$ cat src/rtl/axis_video_frame_source.sv
// rtl/axis_video_frame_source.sv - AXI4-Stream test-pattern video frame source
// Streams H_ACTIVE x V_ACTIVE frames in raster order with SOF on tuser[0] and EOL on tlast.
module axis_video_frame_source #(
    parameter int H_ACTIVE         = 800,
    parameter int V_ACTIVE         = 600,
    parameter int AXIS_TDATA_WIDTH = 16,
    parameter int AXIS_TUSER_WIDTH = 1,
    parameter int USE_RGB888       = 0,
    parameter int GAP_CYCLES       = 0
) (
    input  logic                        axi_clk,
    input  logic                        axi_rst,
    input  logic                        enable,
    input  logic [1:0]                  mode,
    input  logic [15:0]                 solid_color,
    output logic [AXIS_TDATA_WIDTH-1:0] m_axis_tdata,
    output logic [AXIS_TUSER_WIDTH-1:0] m_axis_tuser,
    output logic                        m_axis_tlast,
    output logic                        m_axis_tvalid,
    input  logic                        m_axis_tready,
    output logic                        frame_done,
    output logic [15:0]                 frame_count,
    output logic                        busy
);

    if (AXIS_TDATA_WIDTH != 16 && AXIS_TDATA_WIDTH != 24) begin : g_bad_width
        $error("AXIS_TDATA_WIDTH must be 16 or 24");
    end
    if ((USE_RGB888 != 0) != (AXIS_TDATA_WIDTH == 24)) begin : g_bad_rgb888
        $error("USE_RGB888 must equal (AXIS_TDATA_WIDTH == 24)");
    end
    if (H_ACTIVE < 8 || (H_ACTIVE % 8) != 0 || V_ACTIVE < 2) begin : g_bad_geometry
        $error("H_ACTIVE must be >=8 and a multiple of 8, V_ACTIVE must be >=2");
    end

    localparam int XW    = $clog2(H_ACTIVE);
    localparam int YW    = $clog2(V_ACTIVE);
    localparam int GW    = (GAP_CYCLES > 1) ? $clog2(GAP_CYCLES) : 1;
    localparam int BAR_W = H_ACTIVE / 8;
    localparam logic [XW-1:0] X_LAST   = XW'(H_ACTIVE - 1);
    localparam logic [YW-1:0] Y_LAST   = YW'(V_ACTIVE - 1);
    localparam logic [GW-1:0] GAP_LAST = GW'((GAP_CYCLES > 0) ? GAP_CYCLES - 1 : 0);

    typedef enum logic [1:0] {
        ST_IDLE   = 2'd0,
        ST_STREAM = 2'd1,
        ST_GAP    = 2'd2
    } state_t;

    state_t          r_state;
    logic [XW-1:0]   r_x;
    logic [YW-1:0]   r_y;
    logic [GW-1:0]   r_gap_cnt;
    logic [1:0]      r_mode_q;
    logic [15:0]     r_solid_q;
    logic [15:0]     r_frame_count;

    state_t          w_state_nxt;
    logic [XW-1:0]   w_x_nxt;
    logic [YW-1:0]   w_y_nxt;
    logic [GW-1:0]   w_gap_nxt;
    logic [15:0]     w_fc_nxt;
    logic            w_latch;
    logic            w_last_px;

    always_comb begin
        w_state_nxt = r_state;
        w_x_nxt     = r_x;
        w_y_nxt     = r_y;
        w_gap_nxt   = r_gap_cnt;
        w_fc_nxt    = r_frame_count;
        w_latch     = 1'b0;
        w_last_px   = 1'b0;
        case (r_state)
            ST_IDLE: begin
                if (enable) begin
                    w_state_nxt = ST_STREAM;
                    w_latch     = 1'b1;
                end
            end
            ST_STREAM: begin
                if (m_axis_tready) begin
                    if (r_x == X_LAST) begin
                        w_x_nxt = '0;
                        if (r_y == Y_LAST) begin
                            w_y_nxt   = '0;
                            w_last_px = 1'b1;
                            w_fc_nxt  = r_frame_count + 16'd1;
                            // Frame boundary: the only point where enable and pattern inputs are resampled
                            if (GAP_CYCLES > 0) begin
                                w_state_nxt = ST_GAP;
                                w_gap_nxt   = '0;
                            end else if (enable) begin
                                w_latch = 1'b1;
                            end else begin
                                w_state_nxt = ST_IDLE;
                            end
                        end else begin
                            w_y_nxt = r_y + 1'b1;
                        end
                    end else begin
                        w_x_nxt = r_x + 1'b1;
                    end
                end
            end
            ST_GAP: begin
                if (r_gap_cnt == GAP_LAST) begin
                    if (enable) begin
                        w_state_nxt = ST_STREAM;
                        w_latch     = 1'b1;
                    end else begin
                        w_state_nxt = ST_IDLE;
                    end
                end else begin
                    w_gap_nxt = r_gap_cnt + 1'b1;
                end
            end
            default: w_state_nxt = ST_IDLE;
        endcase
    end

    always_ff @(posedge axi_clk) begin
        if (axi_rst) begin
            r_state       <= ST_IDLE;
            r_x           <= '0;
            r_y           <= '0;
            r_gap_cnt     <= '0;
            r_mode_q      <= 2'd0;
            r_solid_q     <= 16'd0;
            r_frame_count <= 16'd0;
        end else begin
            r_state       <= w_state_nxt;
            r_x           <= w_x_nxt;
            r_y           <= w_y_nxt;
            r_gap_cnt     <= w_gap_nxt;
            r_frame_count <= w_fc_nxt;
            if (w_latch) begin
                r_mode_q  <= mode;
                r_solid_q <= solid_color;
            end
        end
    end

    logic [15:0] w_x16;
    logic [15:0] w_y16;
    logic [2:0]  w_bar;
    logic [15:0] w_rgb565;
    logic [AXIS_TDATA_WIDTH-1:0] w_pix;

    assign w_x16 = 16'(r_x);
    assign w_y16 = 16'(r_y);
    assign w_bar = 3'(32'(r_x) / BAR_W);

    always_comb begin
        w_rgb565 = 16'h0000;
        case (r_mode_q)
            2'd0: begin
                case (w_bar)
                    3'd0:    w_rgb565 = 16'hFFFF;
                    3'd1:    w_rgb565 = 16'hFFE0;
                    3'd2:    w_rgb565 = 16'h07FF;
                    3'd3:    w_rgb565 = 16'h07E0;
                    3'd4:    w_rgb565 = 16'hF81F;
                    3'd5:    w_rgb565 = 16'hF800;
                    3'd6:    w_rgb565 = 16'h001F;
                    default: w_rgb565 = 16'h0000;
                endcase
            end
            2'd1:    w_rgb565 = (w_x16[5] ^ w_y16[5]) ? 16'h0000 : 16'hFFFF;
            2'd2:    w_rgb565 = {w_x16[9:5], w_y16[9:4], r_frame_count[4:0]};
            default: w_rgb565 = r_solid_q;
        endcase
    end

    // RGB888 widens each channel by replicating its MSBs so full-scale stays full-scale
    if (AXIS_TDATA_WIDTH == 24) begin : g_rgb888
        assign w_pix = {w_rgb565[15:11], w_rgb565[15:13],
                        w_rgb565[10:5],  w_rgb565[10:9],
                        w_rgb565[4:0],   w_rgb565[4:2]};
    end else begin : g_rgb565
        assign w_pix = AXIS_TDATA_WIDTH'(w_rgb565);
    end

    always_comb begin
        m_axis_tuser    = '0;
        m_axis_tuser[0] = m_axis_tvalid && (r_x == '0) && (r_y == '0);
    end

    assign m_axis_tvalid = (r_state == ST_STREAM);
    assign m_axis_tdata  = m_axis_tvalid ? w_pix : '0;
    assign m_axis_tlast  = m_axis_tvalid && (r_x == X_LAST);
    assign frame_done    = w_last_px;
    assign frame_count   = r_frame_count;
    assign busy          = (r_state != ST_IDLE);

endmodule

$ cat config.mk
export PLATFORM = asap7
export DESIGN_NAME = axis_video_frame_source
export DESIGN_NICKNAME = d
export VERILOG_FILES = /design/src/rtl/axis_video_frame_source.sv
export SDC_FILE = /design/constraint.sdc
export NUM_CORES = 1
export LEC_CHECK = 0
export BUFFER_PORTS_ARGS = -buffer_cell BUFx2_ASAP7_75t_R
export CORE_MARGIN = 1
export CORE_UTILIZATION = 62
export CORNER = TC
export CTS_CLUSTER_DIAMETER = 30
export DETAILED_ROUTE_END_ITERATION = 10
export PLACE_DENSITY_LB_ADDON = 0.05
export SYNTH_ARGS = -nofsm -noshare
export SYNTH_HDL_FRONTEND = slang
export SYNTH_SLANG_ARGS = --single-unit
$ cat constraint.sdc
# times in ps, capacitances in fF
create_clock -name axi_clk -period 920 [get_ports axi_clk]
set_clock_uncertainty 10 [all_clocks]
set_input_delay 92 -clock axi_clk [delete_from_list [all_inputs] [get_ports axi_clk]]
set_output_delay 92 -clock axi_clk [all_outputs]
set_load 1 [all_outputs]
## Word level (Yosys, flattened, before mapping)

Cells that the tools add are included.

| word-level totals | value |
|---|---|
| register bits after elaboration | 57 |
| input bits | 22 |
| output and inout bits | 37 |
| word-level logic and storage cells | 69 |

| operators by class | value |
|---|---|
| $add $sub $neg | 4 |
| div/mod/pow operators | 1 |
| eq/ne operators | 18 |
| multiplexer cells | 25 |
| bitwise logic cells | 1 |
| reduce and logical (&&, ||, !) cells | 13 |

Operators with widths:

| kind | number |
|---|---|
| 16-bit case mux with 7 select lines | 1 |
| 16-bit case mux with 3 select lines | 1 |
| 10-bit by 7-bit divider with 32-bit output (second input constant) | 1 |
| 16-bit two-way mux | 2 |
| 10-bit by 1-bit adder with 10-bit output (second input constant) | 2 |
| 10-bit == test (second input constant) | 2 |
| 10-bit logical NOT | 2 |
| 10-bit two-way mux | 2 |
| 16-bit by 1-bit adder with 16-bit output (second input constant) | 1 |
| 2-bit two-way mux | 6 |
| 1-bit two-way mux | 11 |
| 3-bit == test (second input constant) | 3 |
| 3-bit by 2-bit == test with 1-bit output (second input constant) | 2 |
| 2-bit by 1-bit inequality test with 1-bit output (second input constant) | 3 |
| 2-bit inequality test (second input constant) | 3 |
| 2-bit case mux with 3 select lines | 1 |
| 6-bit AND reduction | 1 |
| 2-bit by 1-bit == test with 1-bit output (second input constant) | 2 |
| 2-bit == test (second input constant) | 2 |
| 2-bit logical NOT | 2 |
| 4-bit AND reduction | 1 |
| 3-bit by 1-bit == test with 1-bit output (second input constant) | 1 |
| 1-bit logical AND | 3 |
| 3-bit logical NOT | 1 |
| other kinds (6) | 6 |

## Longest topological paths before layout

Gate-level depths: netlist (run 1).

| depth | value |
|---|---|
| depth after elaboration | 5 |
| gate-level depth with buffers | 9 |
| mapped depth without buffers | 7 |

## Worst setup path before layout (run 1)

No wires, ideal clock.

| timing | value |
|---|---|
| path kind | register -> output |
| start | register r_x[5] |
| end | output port m_axis_tdata[0] |
| arrival | 319.7 ps |
| data required time | 818.0 ps |
| slack | 498.3 ps |
| stages on the path, launching flop included | 9 |
| path buffers | 1 |
| path through | DFFHQNx1 BUFx2 OR3x1 OAI21x1 AND4x1 AO21x1 AND3x1 OA31x2 OA21x2 |

| between the ends | value |
|---|---|
| longest elaborated chain between the ends | 5 |
| elaborated cells on any way between the ends | 13 |
| those cells by class | div: 1; eq/ne: 6; mux: 4; bitwise: 1; reduce/logical: 1 |

Ends and longest elaborated chain:

| what | RTL line | source |
|---|---|---|
| from (decl) | 51 | `logic [XW-1:0] r_x;` |
| from (signal assigned) | 133 | `r_x <= w_x_nxt;` |
| 10-bit by 7-bit divider with 32-bit output | 152 | `assign w_bar = 3'(32'(r_x) / BAR_W);` |
| 3-bit == test, or another cell as far along | 158 | `case (w_bar)` |
| 16-bit case mux with 7 select lines | 158 |  |
| 16-bit case mux with 3 select lines (*) | 156 | `case (r_mode_q)` |
| 16-bit two-way mux (*) | 190 | `assign m_axis_tdata = m_axis_tvalid ? w_pix : '0;` |
| to (decl) | 16 | `output logic [AXIS_TDATA_WIDTH-1:0] m_axis_tdata,` |

Every way passes the cells marked *; elsewhere a longest branch is shown, timed or not.

## Worst setup path in the final report (run 1)

| timing | value |
|---|---|
| start | register r_x[9] |
| end | output port m_axis_tdata[3] |

| between the ends | value |
|---|---|
| longest elaborated chain between the ends | 5 |
| elaborated cells on any way between the ends | 11 |
| those cells by class | div: 1; eq/ne: 6; mux: 3; reduce/logical: 1 |

Ends and longest elaborated chain:

| what | RTL line |
|---|---|
| 10-bit by 7-bit divider with 32-bit output (*) | 152 |
| 3-bit == test, or another cell as far along | 158 |
| 16-bit case mux with 7 select lines (*) | 158 |
| 16-bit case mux with 3 select lines (*) | 156 |
| 16-bit two-way mux (*) | 190 |

Marked as above.

==> results of run 1 <==
-- layer usage --
metal  up-vias  wire length, um
M1        1533                -
M2        2053              364
M3         203              488
M4          47               76
M5           0               34
M6           0                0
M7           -                0
-- report_power, final --
| group | switching, mW | leakage [nW] | internal (mW) |
|---|---|---|---|
| Clock | 0.0225 | 0.631 | 0.00841 |
| Combinational | 0.00983 | 38.2 | 0.0116 |
| Sequential | 0.00265 | 12.2 | 0.0724 |
| Total | 0.0350 | 51.0 | 0.0924 |
-- worst register-to-register path, delay by kind of cell (launching register included) --
kind	cells	stage delay, ps
flip-flops	1	112
buffers and inverters	1	44
AND/OR/NAND/NOR	4	221
AO/OA/AOI/OAI	2	87
-- logic make-up (layout without fill, tap and decap cells) --
| logic type | count (synthesis) | count (layout) | share of synthesized area (%) |
|---|---|---|---|
| compound gates | 112 | 112 | 26.3 |
| xor+xnor | 13 | 13 | 4.18 |
| buf+inv | 77 | 113 | 8.48 |
| flops | 55 | 55 | 31.7 |
| simple gates | 161 | 161 | 29.3 |
-- worst max-delay path by stage --
stage | startpoint | slack, ps | cells past startpoint | end
after floorplan | r_x[5] | 498 | 8 | m_axis_tdata[0]
after global placement | r_x[9] | 428 | 8 | m_axis_tdata[0]
after detailed placement | r_x[9] | 425 | 8 | m_axis_tdata[1]
after CTS | r_x[9] | 351 | 8 | m_axis_tdata[1]
after global routing | r_x[9] | 330 | 8 | m_axis_tdata[3]
final | r_x[9] | 348 | 8 | m_axis_tdata[3]
-- sequential cells by signal (all words and copies together), names as in the netlist --
signal	count
r_y	10
r_x	10
r_mode_q	2
r_solid_q	16
r_state	1
frame_count	16
-- layout make-up --
class	count	area share, %
well taps	66	3.49
inverters	47	3.75
multi-input cells	286	54.8
repair buffers	59	7.83
clock inverters	1	0.212
clock buffers	6	0.873
flip-flops and latches	55	29.1
-- placed cells by master (no fill, tap or decap) --
cell	instances
AND2x2	14
AND3x1	28
AND4x1	7
AND5x1	4
AO21x1	18
AO31x2	1
AO32x1	2
AOI211x1	4
AOI21x1	9
AOI22x1	1
BUFx2	63
BUFx3	1
BUFx4f	1
DFFHQNx1	55
INVx1	46
INVx2	1
INVx6	1
NAND2x1	43
NAND3x1	1
NOR2x1	6
NOR3x1	1
OA211x2	32
OA21x2	19
OA22x2	3
OA31x2	5
OAI21x1	17
OAI22x1	1
OR2x2	12
OR3x1	25
OR4x1	15
OR5x1	5
XNOR2x1	2
XNOR2x2	10
XOR2x2	1
-- stage by stage --
step	util [%]	power, mW	hold slack (ps)
2_1_floorplan	-	0.0946	44.8
4_1_cts	69.0	0.128	27.2
6_report	69.0	0.127	29.5
5_1_grt	69.0	0.131	25.7
3_5_place_dp	68.3	0.0999	47.6
3_3_place_gp	68.3	0.0997	47.6
==> results.ini, run 1 <==
[run_status]
outcome=completed

[timing]
rsz0062_at_grt=false
setup_ws_ps=348
fin_tns_setup_ps=0
fin_crit_ps=572
final-setup-viol-count=0
tightest_slew_ps=228
period_share_pct=62.1
slew_violations=0
slew_headroom_pct=28.9
fmax_mhz=1750
hold_violations=0

[clocking]
h-tree-depth=2
ctsLongestPathBuffers=2
cts-resized-gates=0
cts_tree=done
cts_root_buf=BUFx2
cts_setup_buffers=0
numClockSinks=55
path_clk_slew_ps=51
clk_latency_ps=60
cts_inserted_buffers=5
cts_hold_buf=0

[setup_path]
crit_path_start_kind=register
reg2reg_setup_slack_ps=434
critical_path_class=register to output pin
cp-end-kind=output pin
r2r_end=r_solid_q[4]
cp_slowest_cell=DFFHQNx1
required_ps=818
regToRegStartpoint=r_x[5]
worstPathMaxFanout=17
cp.arrival_ps=470
rr_worst_depth=7
crit_chain=NOR2x1 > OA211x2 > OA22x2 > AO21x1 > AOI211x1 > OA31x2 > OA21x2 > BUFx2
max_stage_delay_ps=119
cp_num_buf_inv=1
cpLargestDelayFamily=compound AO/OA/AOI/OAI gates

[global_routing]
grt_pass1_vias=3517
grt.m3_usage_pct=19.9
use_m2_pct=22.0
grt_busiest_layer=M2
grt_max_degree=33
grt_usage_pct=9.70
use_m4_pct=2.60
gr-total-overflow=0
grt_first_pass_wirelength_um=1580

[place]
place_ws_ps=425
dpl_cell_area_sq_um=54.5
portBuffers=58
dp_hpwl_um=739
dp_cells=513
routabilityCongestion=0.624

[final_layout]
layout-drive-gt1-share_pct=36.1
multiInputGateArea_sq_um=30.2
nets=476
design_area_sq_um=55.1
instances_no_fill=520
diodes=0
fillers=469
regArea_sq_um=16.0
syn_to_final_growth_pct=9.15

[floorplanning]
dieArea_sq_um=122
die_height_um=11.0
core_area_sq_um=79.9
die_x_um=11.0
boundaryPins=59
start_util_pct=63.3
rows=33

[logic_synthesis]
yosysSeqAreaShare_pct=31.7
synth.distinct_cells=32
yosys_most_used_dff=DFFHQNx1
synth_nets=440
yosysTopAreaCell=DFFHQNx1
synth.top_cell.area_share_pct=31.7
netlist_instances=418
yosysMostFrequentCell=DFFHQNx1
synthArstFlopShare_pct=0
synth.ff_latch_count=55
synth.area.top_cells=DFFHQNx1 (32%), NAND2x1 (7.4%), OA211x2 (7.4%)
synth_area_sq_um=50.5
ys_top_cells_by_count=DFFHQNx1 (55), INVx1 (46), NAND2x1 (43), OA211x2 (32)
postSynthAreaPerCell_sq_um=0.121
ys_warn_count=1

[flow_run]
maxCapViolCount=0

[power]
powerDensity_nw_per_um2=2310
vdd.ir_drop.worst_mv=1.03
p_leak_nw=51.0

[detailed_routing]
drc=0
wl_um=964
vias=3836
postRouteAntennaNets=0
wire_per_inst_um=1.85
first_pass_iters=3
via_per_inst=7.38
drt_iter0_drc=108

[min_path]
hold_end=r_state[0]
hold_start=axi_rst
hold_class=primary input to register
min_path_cells=2

No activity file was read; power rests on OpenSTA's default activity.
==> run 2, diff against run 1 <==
CORE_UTILIZATION = 58   (was 62)
clock period = 545 ps   (was 920 ps; I/O delays follow)
==> run 2 against run 1 <==
Against the previous run: core utilization fell by 3.2 points; cell area rose by 1.7%; first-iteration DRC count fell by 0.93%; sequential power rose by 66%; power rose by 80%; cell count rose by 1.9%; hold slack got worse by 23 ps; worst setup slack got worse by 330 ps; global-route usage barely moved; non-clock buffer count rose by 7; wire length rose by 1.7%; count of clock-buffer cells in the layout rose by 1; largest cell class unchanged.
==> results.ini, run 2 (same netlist as run 1, synthesis figures left out) <==
[timing]
fmax_mhz=1900
hold_violations=0  ; unchanged
slew_headroom_pct=37.9  ; was 28.9%
rsz0062_at_grt=false  ; unchanged
period_share_pct=96.4
slew_violations=0  ; unchanged
fin_tns_setup_ps=0  ; unchanged
tightest_slew_ps=199  ; was 228 ps
final-setup-viol-count=0  ; unchanged
fin_crit_ps=525

[min_path]
hold_class=primary input to register  ; unchanged

[final_layout]
instances_no_fill=530  ; was 520
final_cell_mix=BUFx2 (64), DFFHQNx1 (54), INVx1 (46)  ; was BUFx2 (63), DFFHQNx1 (55), INVx1 (46)
layout-drive-gt1-share_pct=37.4  ; was 36.1%
diodes=0  ; unchanged
final_common_cell=BUFx2  ; unchanged
nets=483  ; was 476
fillers=498  ; was 469
syn_to_final_growth_pct=11.1  ; was 9.15%

[power]
internal_power_mw=0.168  ; was 0.0924 mW
vdd.ir_drop.worst_mv=1.21  ; was 1.03 mV
pwr-share-seq_pct=54.2  ; was 58.9%
combPwrFrac_pct=17.0  ; was 16.9%
p_leak_nw=52.5  ; was 51.0 nW
powerDensity_nw_per_um2=4090  ; was 2310 nW/um^2
power_switching_share_pct=26.6  ; was 27.4%
clockPowerShare_pct=28.8  ; was 24.3%
p_sw_mw=0.0612  ; was 0.0350 mW

[detailed_routing]
wl_m4_um=78  ; was 76 um
wl_m2_um=378  ; was 364 um
wl_um=980  ; was 964 um
drt_iter0_drc=107  ; was 108
wire_per_inst_um=1.85  ; about the same
via_per_inst=7.18  ; was 7.38
wl_m3_um=484  ; was 488 um
drc=0  ; unchanged
vias=3803  ; was 3836
first_pass_iters=4  ; was 3
postRouteAntennaNets=0  ; unchanged

[clocking]
h-tree-depth=2  ; unchanged
clk_latency_ps=61  ; was 60 ps
numClockSinks=55  ; unchanged
cts_tree=done  ; unchanged
path_clk_slew_ps=51  ; about the same
cts_inserted_buffers=5  ; unchanged
cts_root_buf=BUFx2  ; unchanged
ctsLongestPathBuffers=2  ; unchanged

[setup_path]
worstPathMaxFanout=14  ; was 17
cp.arrival_ps=461  ; was 470 ps
cp-end-kind=output pin  ; unchanged
critical_path_class=register to output pin  ; unchanged
crit_path_start_kind=register  ; unchanged
required_ps=481  ; was 818 ps

[floorplanning]
die_x_um=11.3  ; was 11.0 um
dieArea_sq_um=128  ; was 122 sq um
die_height_um=11.3  ; was 11.0 um
boundaryPins=59  ; unchanged
rows=34  ; was 33
start_util_pct=59.3  ; was 63.3%
core_area_sq_um=85.3  ; was 79.9 sq um

[global_routing]
gr-total-overflow=0  ; unchanged
grt_first_pass_wirelength_um=1620  ; was 1580 um
grt_max_degree=31  ; was 33
grt_usage_pct=9.68  ; was 9.70%
grt_pass1_vias=3652  ; was 3517

[place]
dp_cells=521  ; was 513
routabilityCongestion=0.611  ; was 0.624
portBuffers=58  ; unchanged
dp_hpwl_um=751  ; was 739 um

[run_status]
outcome=completed  ; unchanged

[flow_run]
maxCapViolCount=0  ; unchanged

## run 2: power by group through the flow
stage               logic [mW]  clock network, mW  registers, mW
floorplan               0.0305                  0          0.129
global placement        0.0387                  0          0.130
detailed placement      0.0390                  0          0.130
CTS                     0.0392             0.0667          0.125
global route            0.0414             0.0696          0.125
finish                  0.0390             0.0662          0.125
## run 2: metrics by stage
step	power [mW]	utilization, %	setup slack [ps]	hold WS [ps]	instance area, sq um
after floorplan	0.160	-	161	39.2	50.5
after global placement	0.169	64.7	88.6	47.3	55.1
after detailed placement	0.169	64.7	83.2	47.4	55.1
after CTS	0.230	65.8	7.95	4.77	56.1
after global routing	0.236	65.8	7.06	3.52	56.1
final	0.230	65.8	19.6	6.18	56.1
## run 2: metal layers
layer	share of wire [%]	GRT usage, %	up-vias
M7	0	0	-
M1	-	-	1548
M5	3.9	2.50	0
M6	0	0	0
M4	8.0	2.41	48
M2	39	22.6	2008
M3	49	19.5	199
## run 2: path summary, 6_finish.rpt
check | start | end | slack [ps] | depth (start not counted)
max | r_x[8] | m_axis_tdata[2] | 20 | 8
min | axi_rst | r_state[0] | 6 | 3
max reg2reg | r_x[5] | r_y[9] | 110 | 7
min reg2reg | frame_count[14] | frame_count[14] | 46 | 1
## run 2: what timing repair did
| item | in CTS | in global routing |
|---|---|---|
| hold buffers | 1 | 0 |
| setup endpoints to repair | 0 | 5 |
| hold endpoints to repair | 2 | 0 |
| resized for setup | 0 | 1 |
| setup buffers | 0 | 0 |
## run 2: final cells by class
cell class | instances | area, sq um | share of cell area, %
sequential | 55 | 16.1 | 28.6
clock inverter | 1 | 0.117 | 0.208
tap | 68 | 1.98 | 3.53
timing repair buffer | 66 | 4.91 | 8.76
clock buffer | 7 | 0.773 | 1.38
multi-input combinational | 286 | 30.2 | 53.8
inverter | 47 | 2.07 | 3.69
## run 2: critical path: stages, from the launching register on
cell      delay (ps)
DFFHQNx1         112
NOR2x1            46
OA211x2           43
OA22x2            35
AO21x1            32
AOI211x1          42
OA31x2            46
OA21x2            23
BUFx2             18
